**config.mk**
```make
export PLATFORM = ihp-sg13g2
export DESIGN_NAME = irq_latch_ctrl
export DESIGN_NICKNAME = d
export VERILOG_FILES = /design/src/rtl/irq_pkg.sv /design/src/rtl/pe.sv /design/src/rtl/irq_latch_ctrl.sv
export SDC_FILE = /design/constraint.sdc
export NUM_CORES = 1
export LEC_CHECK = 0
export ABC_AREA = 1
export BUFFER_PORTS_ARGS = -buffer_cell sg13g2_buf_2
export CORE_MARGIN = 20
export CORE_UTILIZATION = 51
export DETAILED_ROUTE_END_ITERATION = 6
export PLACE_DENSITY = 0.78
export SLEW_MARGIN = 20
export SYNTH_ARGS = -nofsm -noshare
export SYNTH_HDL_FRONTEND = slang
export SYNTH_SLANG_ARGS = --single-unit
```
**constraint.sdc**
```tcl
create_clock -name clk -period 0.9 [get_ports clk]
set_input_delay 0.045 -clock clk [delete_from_list [all_inputs] [get_ports clk]]
set_output_delay 0.045 -clock clk [all_outputs]
set_load 0.005 [all_outputs]
```
**src/rtl/irq_pkg.sv**
```systemverilog
// Shared definitions for the interrupt latch front-end: widths, FSM encoding
// and the index-to-one-hot helper used when retiring a served request.
package irq_pkg;

  localparam int unsigned N   = 8;
  localparam int unsigned IDW = 3;

  typedef enum logic {
    StIdle   = 1'b0,
    StAssert = 1'b1
  } state_e;

  function automatic logic [N-1:0] idx_onehot(input logic [IDW-1:0] idx);
    return N'(1) << idx;
  endfunction

endpackage

```
**src/rtl/pe.sv**
```systemverilog
// 8-to-3 priority encoder: the highest set input bit wins; all-zero input yields 0.
module pe (
  input  logic [7:0] in,
  output logic [2:0] out
);

  always_comb begin
    out = 3'd0;
    for (int i = 0; i < 8; i++) begin
      if (in[i]) out = 3'(i);
    end
  end

endmodule

```
**src/rtl/irq_latch_ctrl.sv**
```systemverilog
// Interrupt front-end: edge-detects request lines into sticky pending bits, arbitrates
// the unmasked ones through `pe` and holds the winner on a valid/ack handshake.
module irq_latch_ctrl
  import irq_pkg::*;
(
  input  logic           clk,
  input  logic           rst,
  input  logic [N-1:0]   irq_in,
  input  logic [N-1:0]   irq_mask,
  input  logic           irq_ack,
  input  logic           ovr_clr,
  output logic           irq_valid,
  output logic [IDW-1:0] irq_id,
  output logic [N-1:0]   pending,
  output logic [N-1:0]   overrun
);

  logic [N-1:0]   r_irq_prev;
  logic [N-1:0]   r_pending;
  logic [N-1:0]   r_overrun;
  state_e         r_state;
  logic           r_valid;
  logic [IDW-1:0] r_id;

  logic [N-1:0]   w_rise;
  logic           w_ack;
  logic [N-1:0]   w_clr;
  logic [N-1:0]   w_pending_d;
  logic [N-1:0]   w_ovr_set;
  logic [N-1:0]   w_overrun_d;
  logic [N-1:0]   w_masked;
  logic [IDW-1:0] w_pe_out;
  state_e         w_state_d;
  logic           w_valid_d;
  logic [IDW-1:0] w_id_d;

  pe u_pe (
    .in  (w_masked),
    .out (w_pe_out)
  );

  // A rise on the bit being retired this cycle re-arms it rather than counting as overrun.
  always_comb begin
    w_rise      = irq_in & ~r_irq_prev;
    w_ack       = (r_state == StAssert) & irq_ack;
    w_clr       = w_ack ? idx_onehot(r_id) : '0;
    w_pending_d = (r_pending & ~w_clr) | w_rise;
    w_ovr_set   = w_rise & r_pending & ~w_clr;
    w_overrun_d = (ovr_clr ? '0 : r_overrun) | w_ovr_set;
    w_masked    = r_pending & ~irq_mask;
  end

  always_comb begin
    w_state_d = r_state;
    w_valid_d = r_valid;
    w_id_d    = r_id;
    unique case (r_state)
      StIdle: begin
        if (w_masked != '0) begin
          w_state_d = StAssert;
          w_valid_d = 1'b1;
          w_id_d    = w_pe_out;
        end
      end
      StAssert: begin
        if (irq_ack) begin
          w_state_d = StIdle;
          w_valid_d = 1'b0;
        end
      end
      default: begin
        w_state_d = StIdle;
        w_valid_d = 1'b0;
      end
    endcase
  end

  always_ff @(posedge clk or posedge rst) begin
    if (rst) begin
      r_irq_prev <= '0;
      r_pending  <= '0;
      r_overrun  <= '0;
      r_state    <= StIdle;
      r_valid    <= 1'b0;
      r_id       <= '0;
    end else begin
      r_irq_prev <= irq_in;
      r_pending  <= w_pending_d;
      r_overrun  <= w_overrun_d;
      r_state    <= w_state_d;
      r_valid    <= w_valid_d;
      r_id       <= w_id_d;
    end
  end

  assign irq_valid = r_valid;
  assign irq_id    = r_id;
  assign pending   = r_pending;
  assign overrun   = r_overrun;

endmodule
```
# Yosys cells after proc, flatten, opt, wreduce, memory -nomap -nowiden
# Cells that the tools add are included.
[op_classes]
eq_ne = 2
shifts = 1
muxes = 15
bitwise_logic = 12
n_reduce_logical = 3
[op_table]
columns = ["operator", "n"]
rows = [
  ["8-bit bitwise AND", 5],
  ["8-bit NOT", 3],
  ["8-bit 2-to-1 mux", 2],
  ["8-bit OR", 2],
  ["3-bit 2-to-1 mux", 4],
  ["8-bit nonzero test", 1],
  ["1-bit by 3-bit left shift with 8-bit output (first input constant)", 1],
  ["1-bit 2-to-1 mux", 5],
  ["2-bit 2-to-1 mux", 2],
  ["2-bit != test (second input constant)", 2],
  ["1-bit case mux with 2 select lines", 2],
  ["2-bit AND reduction", 2],
  ["1-bit bitwise AND", 1],
  ["1-bit NOT", 1],
]
[totals]
regBits = 29
in_bits = 20
output_inout_bits = 20
wordCells = 39

# Logic depth before layout (Yosys ltp)
# Gate-level depths: netlist of run 1.
[depth]
ltp_word = 9
ltp_mapped = 8

# Hierarchy
# Synthesis of run 1 repeated with hierarchy kept, for this count alone.
[unflattened]
cells_unflattened = 156
hier_area_um2 = 2478.5
[modules_own_cells]
columns = ["module", "instances", "cells_each", "area_per_inst_um2", "seq_area_each_um2"]
rows = [
  ["irq_latch_ctrl", 1, 140, 2327.9, 1420.7],
  ["pe", 1, 16, 150.6, 0.0],
]

# Worst setup path before layout of run 1
# Ideal clock, no wire load.
[synth_path]
kind = "register -> register"
start = "register r_pending[3], in the netlist pending[3]"
end = "register r_id[0], in the netlist irq_id[0]"
setup_time_ps = 118
arrival_ps = 582
required_time_ps = 782
slack_ps = 201
path_stages_with_launch = 8
n_path_buf = 0
cell_sequence = "dfrbpq_1 -> nand2_2 -> nand2_2 -> nor2_1 -> nand2_2 -> nand2_2 -> nand2_2 -> nor2b_1"
[synth_between]
elab_chain_len = 6
word_cells_on_any_way = 8
[synth_lines]
columns = ["item", "line", "text"]
rows = [
  ["from (decl)", "irq_latch_ctrl.sv:19", "logic [N-1:0] r_pending;"],
  ["from (signal assigned)", "irq_latch_ctrl.sv:88", "r_pending <= w_pending_d;"],
  ["8-bit bitwise AND *", "irq_latch_ctrl.sv:50", "w_masked = r_pending & ~irq_mask;"],
  ["2-bit 2-to-1 mux", "pe.sv:10", "if (in[i]) out = 3'(i);"],
  ["3-bit 2-to-1 mux (4 in series)", "pe.sv:10", ""],
  ["to (signal assigned)", "irq_latch_ctrl.sv:92", "r_id <= w_id_d;"],
  ["to (decl)", "irq_latch_ctrl.sv:23", "logic [IDW-1:0] r_id;"],
]
# Mark *: on every way between the ends. The rest lies on a longest branch, timed or not.
# A chain may end at the register's enable or synchronous reset.

# Worst setup path in the final report of run 1
[layout_path]
start = "input port irq_ack"
end = "register r_pending[7], in the netlist pending[7]"
[layout_between]
elab_chain_len = 5
[layout_lines]
columns = ["item", "line", "text"]
rows = [
  ["from (decl)", "irq_latch_ctrl.sv:10", "input logic irq_ack,"],
  ["1-bit bitwise AND", "irq_latch_ctrl.sv:45", "w_ack = (r_state == StAssert) & irq_ack;"],
  ["8-bit 2-to-1 mux", "irq_latch_ctrl.sv:46", "w_clr = w_ack ? idx_onehot(r_id) : '0;"],
  ["8-bit NOT", "irq_latch_ctrl.sv:47", "w_pending_d = (r_pending & ~w_clr) | w_rise;"],
  ["8-bit bitwise AND", "irq_latch_ctrl.sv:47", ""],
  ["8-bit OR", "irq_latch_ctrl.sv:47", ""],
  ["via w_pending_d[7]", "irq_latch_ctrl.sv:28", "logic [N-1:0] w_pending_d;"],
]
# The timed path passes the listed nets, and every way through them passes these cells.

==> results.sh, run 1 <==
export IMPL_path_max_fanout=4
export IMPL_routedWlPerCell_um=23.7
export IMPL_antenna_found_initial=0
export IMPL_clk_latency_ns=0.23
export IMPL_finalHoldViolations=0
export IMPL_synth_top_area_share_pct=61.5
export IMPL_grt_max_degree=9
export IMPL_cts_sinks=29
export IMPL_yosysSeqAreaShare_pct=61.5
export IMPL_place_congestion=0.515
export IMPL_maxSlewHeadroom_pct=91.0
export IMPL_tritoncts="built"
export IMPL_p_leak_nw=103
export IMPL_vias=1069
export IMPL_final_common_cell="buf_2"
export IMPL_drt_first_pass_iters=4
export IMPL_core_area_mm2=0.00429
export IMPL_synth_cell_types=17
export IMPL_clkSlewWorstSetupHoldPaths_ns=0.06
export IMPL_rsz0062_at_grt="no"
export IMPL_yosys_area_top_type="dfrbpq_1"
export IMPL_timing_final_crit_period_ns=0.826
export IMPL_cp_required_ns=1.01
export IMPL_routed_wirelength_um=4770
export IMPL_netlist_instances=137
export IMPL_grt_pass1_vias=1081
export IMPL_ant_nets=0
export IMPL_layout_drive_gt1_share_pct=32.8
export IMPL_numCtsBuffers=9
export IMPL_maxCapViolations=0
export IMPL_antenna_cells=0
export IMPL_fp_dieArea_mm2=0.0115
export IMPL_die_x_um=107
export IMPL_cp_startpoint="irq_ack"
export IMPL_layout_worst_path_cycle_share_pct=91.8
export IMPL_p_per_area_mw_per_mm2=1240
export IMPL_synth_seq_cells=29
export IMPL_crit_slowest_cell="dlygate4sd3_1"
export IMPL_status="finished, final reports clean"
export IMPL_min_delay_path_class="in -> reg"
export IMPL_port_buffers=39
export IMPL_htreeDepth=3
export IMPL_taps=0
export IMPL_arrival_ns=0.93
export IMPL_initial_utilization_pct=53.9
export IMPL_hold_worst_slack_ns=0.0567
export IMPL_rr_startpoint="pending[6]$_DFF_PP0_"
export IMPL_final_cell_mix="buf_2, inv_1, dfrbpq_1"
export IMPL_max_freq_ghz=1.21
export IMPL_grt_pass1_wl_um=7330
export IMPL_cp_end_kind="flip-flop"
export IMPL_cpLargestDelayFamily="buffers and inverters"
export IMPL_postCtsSetupRepairBufs=0
export IMPL_drc=0
export IMPL_fin_skew_ns=0.0100
export IMPL_pin_count=40
export IMPL_die_y_um=107
export IMPL_grt_usage_pct=6.29
export IMPL_root_buffer="buf_2"
export IMPL_crit_buf_inv=2
export IMPL_syn_avg_cell_area_um2=16.9
export IMPL_critPathKind="in -> reg"
export IMPL_dp_worst_setup_slack_ns=0.103
export IMPL_vdd_drop_max_v=0.0166
export IMPL_area_growth_pct=27.3
export IMPL_rows=17
export IMPL_avgViaCountPerCell=5.32
export IMPL_syn_num_nets=157
export IMPL_setup_ws_ns=0.0739
export IMPL_drv_fanout=0
export IMPL_finalSetupTns_ns=0
export IMPL_final_nets=220
export IMPL_cpPeakStageDelay_ns=0.35
export IMPL_setup_viol=0
export IMPL_holdCritStartpoint="ovr_clr"
export IMPL_cts_buffer_depth=2
export IMPL_overflow=0
export IMPL_detailedRoute_firstIterationViolations=64
export IMPL_path_cells="dlygate4sd3_1 > buf_2 > nand2_1 > nor2b_2 > a21oi_1 > a21o_1"
export IMPL_place_hpwl_um=3680
export IMPL_crit_path_start_kind="input port"
export IMPL_tightest_slew_ns=0.227
export IMPL_slew_violations=0
export IMPL_synth_area_leaders="dfrbpq_1, inv_1, a21o_1"
export IMPL_syn_area_mm2=0.00231
export IMPL_ys_warn_count=1
[report_power, final]
group | switching [W] | total, W | internal, W
Combinational | 0.000456 | 0.000867 | 0.000410
Sequential | 0.000161 | 0.00229 | 0.00213
Clock | 0.000284 | 0.000490 | 0.000205
Total | 0.000901 | 0.00364 | 0.00274
[what timing repair did]
action / in CTS / in global routing
endpoints found under the setup margin: 0 / 1
hold buffers: 9 / 0
resized for setup: 0 / 1
hold endpoints to repair: 12 / 0
[layout make-up]
cell class                      count  area, µm²
Clock buffer                        9       81.6
Clock inverter                      3       16.3
Fill cell                         211       1340
Inverter                           36        201
Timing Repair Buffer               53        537
Sequential cell                    29       1420
Multi-Input combinational cell     71        686
[routing by layer]
layer	track usage, %	vias up	wire length, µm
Metal1	-	573	-
Metal2	17.9	474	2880
Metal3	8.42	22	1800
Metal4	0.131	0	94
Metal5	0	-	0
[worst paths after layout]
check	endpoint	slack, ns	depth (start not counted)
max	pending[7]$_DFF_PP0_	0.07	6
min	overrun[5]$_DFF_PP0_	0.06	2
max reg2reg	irq_id[0]$_DFFE_PP0P_	0.09	7
min reg2reg	overrun[1]$_DFF_PP0_	0.30	2
max in group asynchronous	irq_id[2]$_DFFE_PP0P_	0.50	3
min in group asynchronous	pending[6]$_DFF_PP0_	0.10	2
[through the flow]
| step | area (µm²) | cells | power (W) | util (%) |
|---|---|---|---|---|
| 2_1_floorplan | 2310 | 137 | 0.00275 | - |
| 3_3_place_gp | 2690 | 180 | 0.00311 | 62.8 |
| 4_1_cts | 2940 | 201 | 0.00367 | 68.6 |
| 3_5_place_dp | 2690 | 180 | 0.00316 | 62.8 |
| 6_report | 2940 | 201 | 0.00364 | 68.6 |
| 5_1_grt | 2940 | 201 | 0.00384 | 68.6 |
[kinds of logic (layout without fill, tap and decap cells)]
family,after synthesis,in the layout,share of synthesized area [%]
compound gates,30,30,13.1
buf+inv,37,101,9.03
flops,29,29,61.5
simple gates,41,41,16.4
[synthesized netlist by cell type, drive strengths merged]
library cell and number:
inv 36, a21oi 10, buf 1, a21o 8, nor2 7, dfrbpq 29, nor2b 3, o21ai 11
nand2 19, nand2b 3, nand3 9, a22oi 1
[registers in the layout, summed over array words and instances (netlist names)]
name        cells
irq_valid       1
r_state         1
irq_id          3
r_irq_prev      8
overrun         8
pending         8
[worst register-to-register path, stage by stage, from the launching register on]
cell      delay (ns)
dfrbpq_1        0.20
nand2b_1        0.10
nand2_2         0.05
nor2_2          0.04
nand2_2         0.04
nand2_2         0.10
nand2_2         0.04
nor2b_1         0.10
Power figures use the tool's default switching activity.
==> run 2, diff against run 1 <==
--- a/config.mk
+++ b/config.mk
@@ -5,10 +5,9 @@
 export SDC_FILE = /design/constraint.sdc
 export NUM_CORES = 1
 export LEC_CHECK = 0
-export ABC_AREA = 1
 export BUFFER_PORTS_ARGS = -buffer_cell sg13g2_buf_2
 export CORE_MARGIN = 20
-export CORE_UTILIZATION = 51
+export CORE_UTILIZATION = 50
 export DETAILED_ROUTE_END_ITERATION = 6
 export PLACE_DENSITY = 0.78
 export SLEW_MARGIN = 20
==> results.sh, run 2 <==
export IMPL_status="finished, final reports clean"
export IMPL_core_area_mm2=0.00395
export IMPL_p_per_area_mw_per_mm2=1080
export IMPL_maxSlewHeadroom_pct=90.9
export IMPL_rsz0062_at_grt="no"
export IMPL_grt_busiest_layer="Metal2"
export IMPL_vdd_drop_max_v=0.00629
export IMPL_metal2Wirelength_um=2780
export IMPL_avgViaCountPerCell=5.47
export IMPL_grt_pass1_vias=1057
export IMPL_synth_seq_cells=29
export IMPL_hold_worst_slack_ns=0.0674
export IMPL_ant_nets=0
export IMPL_synth_common_cells="dfrbpq_1, nand2b_1, o21ai_1"
export IMPL_finalSetupTns_ns=0
export IMPL_grt_usage_pct=6.11
export IMPL_rows=16
export IMPL_grt_max_degree=9
export IMPL_metal2_usage_pct=17.5
export IMPL_root_buffer="buf_2"
export IMPL_routed_wirelength_um=4470
export IMPL_metal3_usage_pct=8.20
export IMPL_area_growth_pct=31.1
export IMPL_tritoncts="built"
export IMPL_place_hpwl_um=3400
export IMPL_arrival_ns=0.97
export IMPL_slew_violations=0
export IMPL_ys_warn_count=1
export IMPL_routedWlPerCell_um=25.3
export IMPL_drv_fanout=0
export IMPL_antenna_found_initial=0
export IMPL_pin_count=40
export IMPL_die_x_um=106
export IMPL_die_y_um=106
export IMPL_detailedRoute_firstIterationViolations=81
export IMPL_syn_area_mm2=0.00217
export IMPL_vias=969
export IMPL_p_leak_nw=87.8
export IMPL_synth_top_area_share_pct=65.4
export IMPL_dp_worst_setup_slack_ns=0.0264
export IMPL_finalHoldViolations=0
export IMPL_route_metal3_wl_um=1620
export IMPL_setup_viol=0
export IMPL_place_congestion=0.494
export IMPL_syn_num_nets=128
export IMPL_synth_area_leaders="dfrbpq_1, nand2b_1, o21ai_1"
export IMPL_clkSlewWorstSetupHoldPaths_ns=0.05
export IMPL_final_nets=196
export IMPL_drt_first_pass_iters=4
export IMPL_synth_ff_type="dfrbpq_1"
export IMPL_yosysSeqAreaShare_pct=65.4
export IMPL_drc=0
export IMPL_synth_cell_types=19
export IMPL_setup_ws_ns=0.0510
export IMPL_min_delay_path_class="in -> async"
export IMPL_cp_required_ns=1.02
export IMPL_initial_utilization_pct=55.0
export IMPL_layout_drive_gt1_share_pct=31.1
export IMPL_taps=0
export IMPL_route_metal4_wl_um=76
export IMPL_timing_final_crit_period_ns=0.849
export IMPL_path_max_fanout=4
export IMPL_yosys_area_top_type="dfrbpq_1"
export IMPL_maxCapViolations=0
export IMPL_overflow=0
export IMPL_crit_path_start_kind="flip-flop"
export IMPL_rr_startpoint="pending[7]$_DFF_PP0_"
export IMPL_port_buffers=39
export IMPL_cts_sinks=29
export IMPL_critPathKind="reg -> reg"
export IMPL_clk_latency_ns=0.24
export IMPL_numCtsBuffers=9
export IMPL_final_common_cell="buf_2"
export IMPL_synth_most_common_cell="dfrbpq_1"
export IMPL_netlist_instances=108
export IMPL_cts_buffer_depth=2
export IMPL_r2r_cells=4
export IMPL_r2r_setup_slack_ns=0.05
export IMPL_layout_worst_path_cycle_share_pct=94.3
export IMPL_final_cell_mix="buf_2, dfrbpq_1, nand2b_1"
export IMPL_grtUsagemetal4_pct=0
export IMPL_fin_skew_ns=0.0111
export IMPL_htreeDepth=3
export IMPL_fp_dieArea_mm2=0.0112
export IMPL_antenna_cells=0
export IMPL_grt_pass1_wl_um=6910
export IMPL_r2r_end="irq_id[1]$_DFFE_PP0P_"
export IMPL_cp_end_kind="flip-flop"
export IMPL_tightest_slew_ns=0.227
export IMPL_max_freq_ghz=1.18
export IMPL_syn_avg_cell_area_um2=20.1
run 2: changes by cell type in the layout (fill, tap and decap cells not counted), sizes merged, moves of 3 or more:
cell / change
a21o: -7
a21oi: -8
buf: +4
inv: -33
mux2: +3
nand2: -7
nand2b: +21
nand3: -8
nor2: -6
o21ai: +7
run 2: logic make-up (layout without fill, tap and decap cells):
kind of cell	Yosys count	in the layout	share of synthesized area, %
compound gates	23	23	10.2
simple gates	50	50	21.1
flops	29	29	65.4
mux	3	3	2.51
buf+inv	3	72	0.752
run 2: final cells by class:
cell class	instances	area, µm²
Sequential cell	29	1420
Fill cell	188	1100
Multi-Input combinational cell	76	735
Timing Repair Buffer	57	573
Clock buffer	9	81.6
Clock inverter	3	16.3
Inverter	3	16.3
run 2: where the power goes:
part / internal, W / total [W] / switching [W]
Combinational: 0.000285 / 0.000538 / 0.000253
Clock: 0.000205 / 0.000499 / 0.000294
Sequential: 0.00194 / 0.00205 / 0.000101
Total: 0.00243 / 0.00308 / 0.000648
run 2: worst max-delay path: stages (launching register included):
cell and delay, ns:
dfrbpq_1 0.21, nand2b_1 0.09, and4_1 0.14, a21oi_2 0.12, mux2_1 0.18
run 2: worst max path at each step:
stage,startpoint,end,slack (ns),depth (start not counted)
global placement,r_state$_DFF_PP0_,overrun[6]$_DFF_PP0_,0.04,3
CTS,r_state$_DFF_PP0_,overrun[3]$_DFF_PP0_,0.007,4
finish,pending[7]$_DFF_PP0_,irq_id[1]$_DFFE_PP0P_,0.05,4
floorplan,pending[3]$_DFF_PP0_,irq_id[0]$_DFFE_PP0P_,0.07,4
detailed placement,r_state$_DFF_PP0_,overrun[7]$_DFF_PP0_,0.03,3
global route,pending[2]$_DFF_PP0_,r_state$_DFF_PP0_,0.005,5
run 2: timing repair:
item                                    CTS  global route
setup buffers                             1             2
endpoints found under the hold margin    16             0
gates cloned                              0             0
gates resized for setup                   0             2
pin swaps                                 1             8
hold buffers                              9             0
endpoints found under the setup margin    2            13
run 2: through the flow:
step                std cells  power [W]  utilization (%)  instance area, µm²
floorplan                 108    0.00230                -                2170
global placement          153    0.00256             65.1                2570
finish                    177    0.00308             72.1                2850
CTS                       175    0.00310             71.6                2830
global route              177    0.00324             72.1                2850
detailed placement        153    0.00258             65.1                2570
run 2: routing by layer:
layer   part of all wire (%)  up-vias
Metal1                     -      519
Metal5                     0        -
Metal4                   1.7        0
Metal3                    36       18
Metal2                    62      432
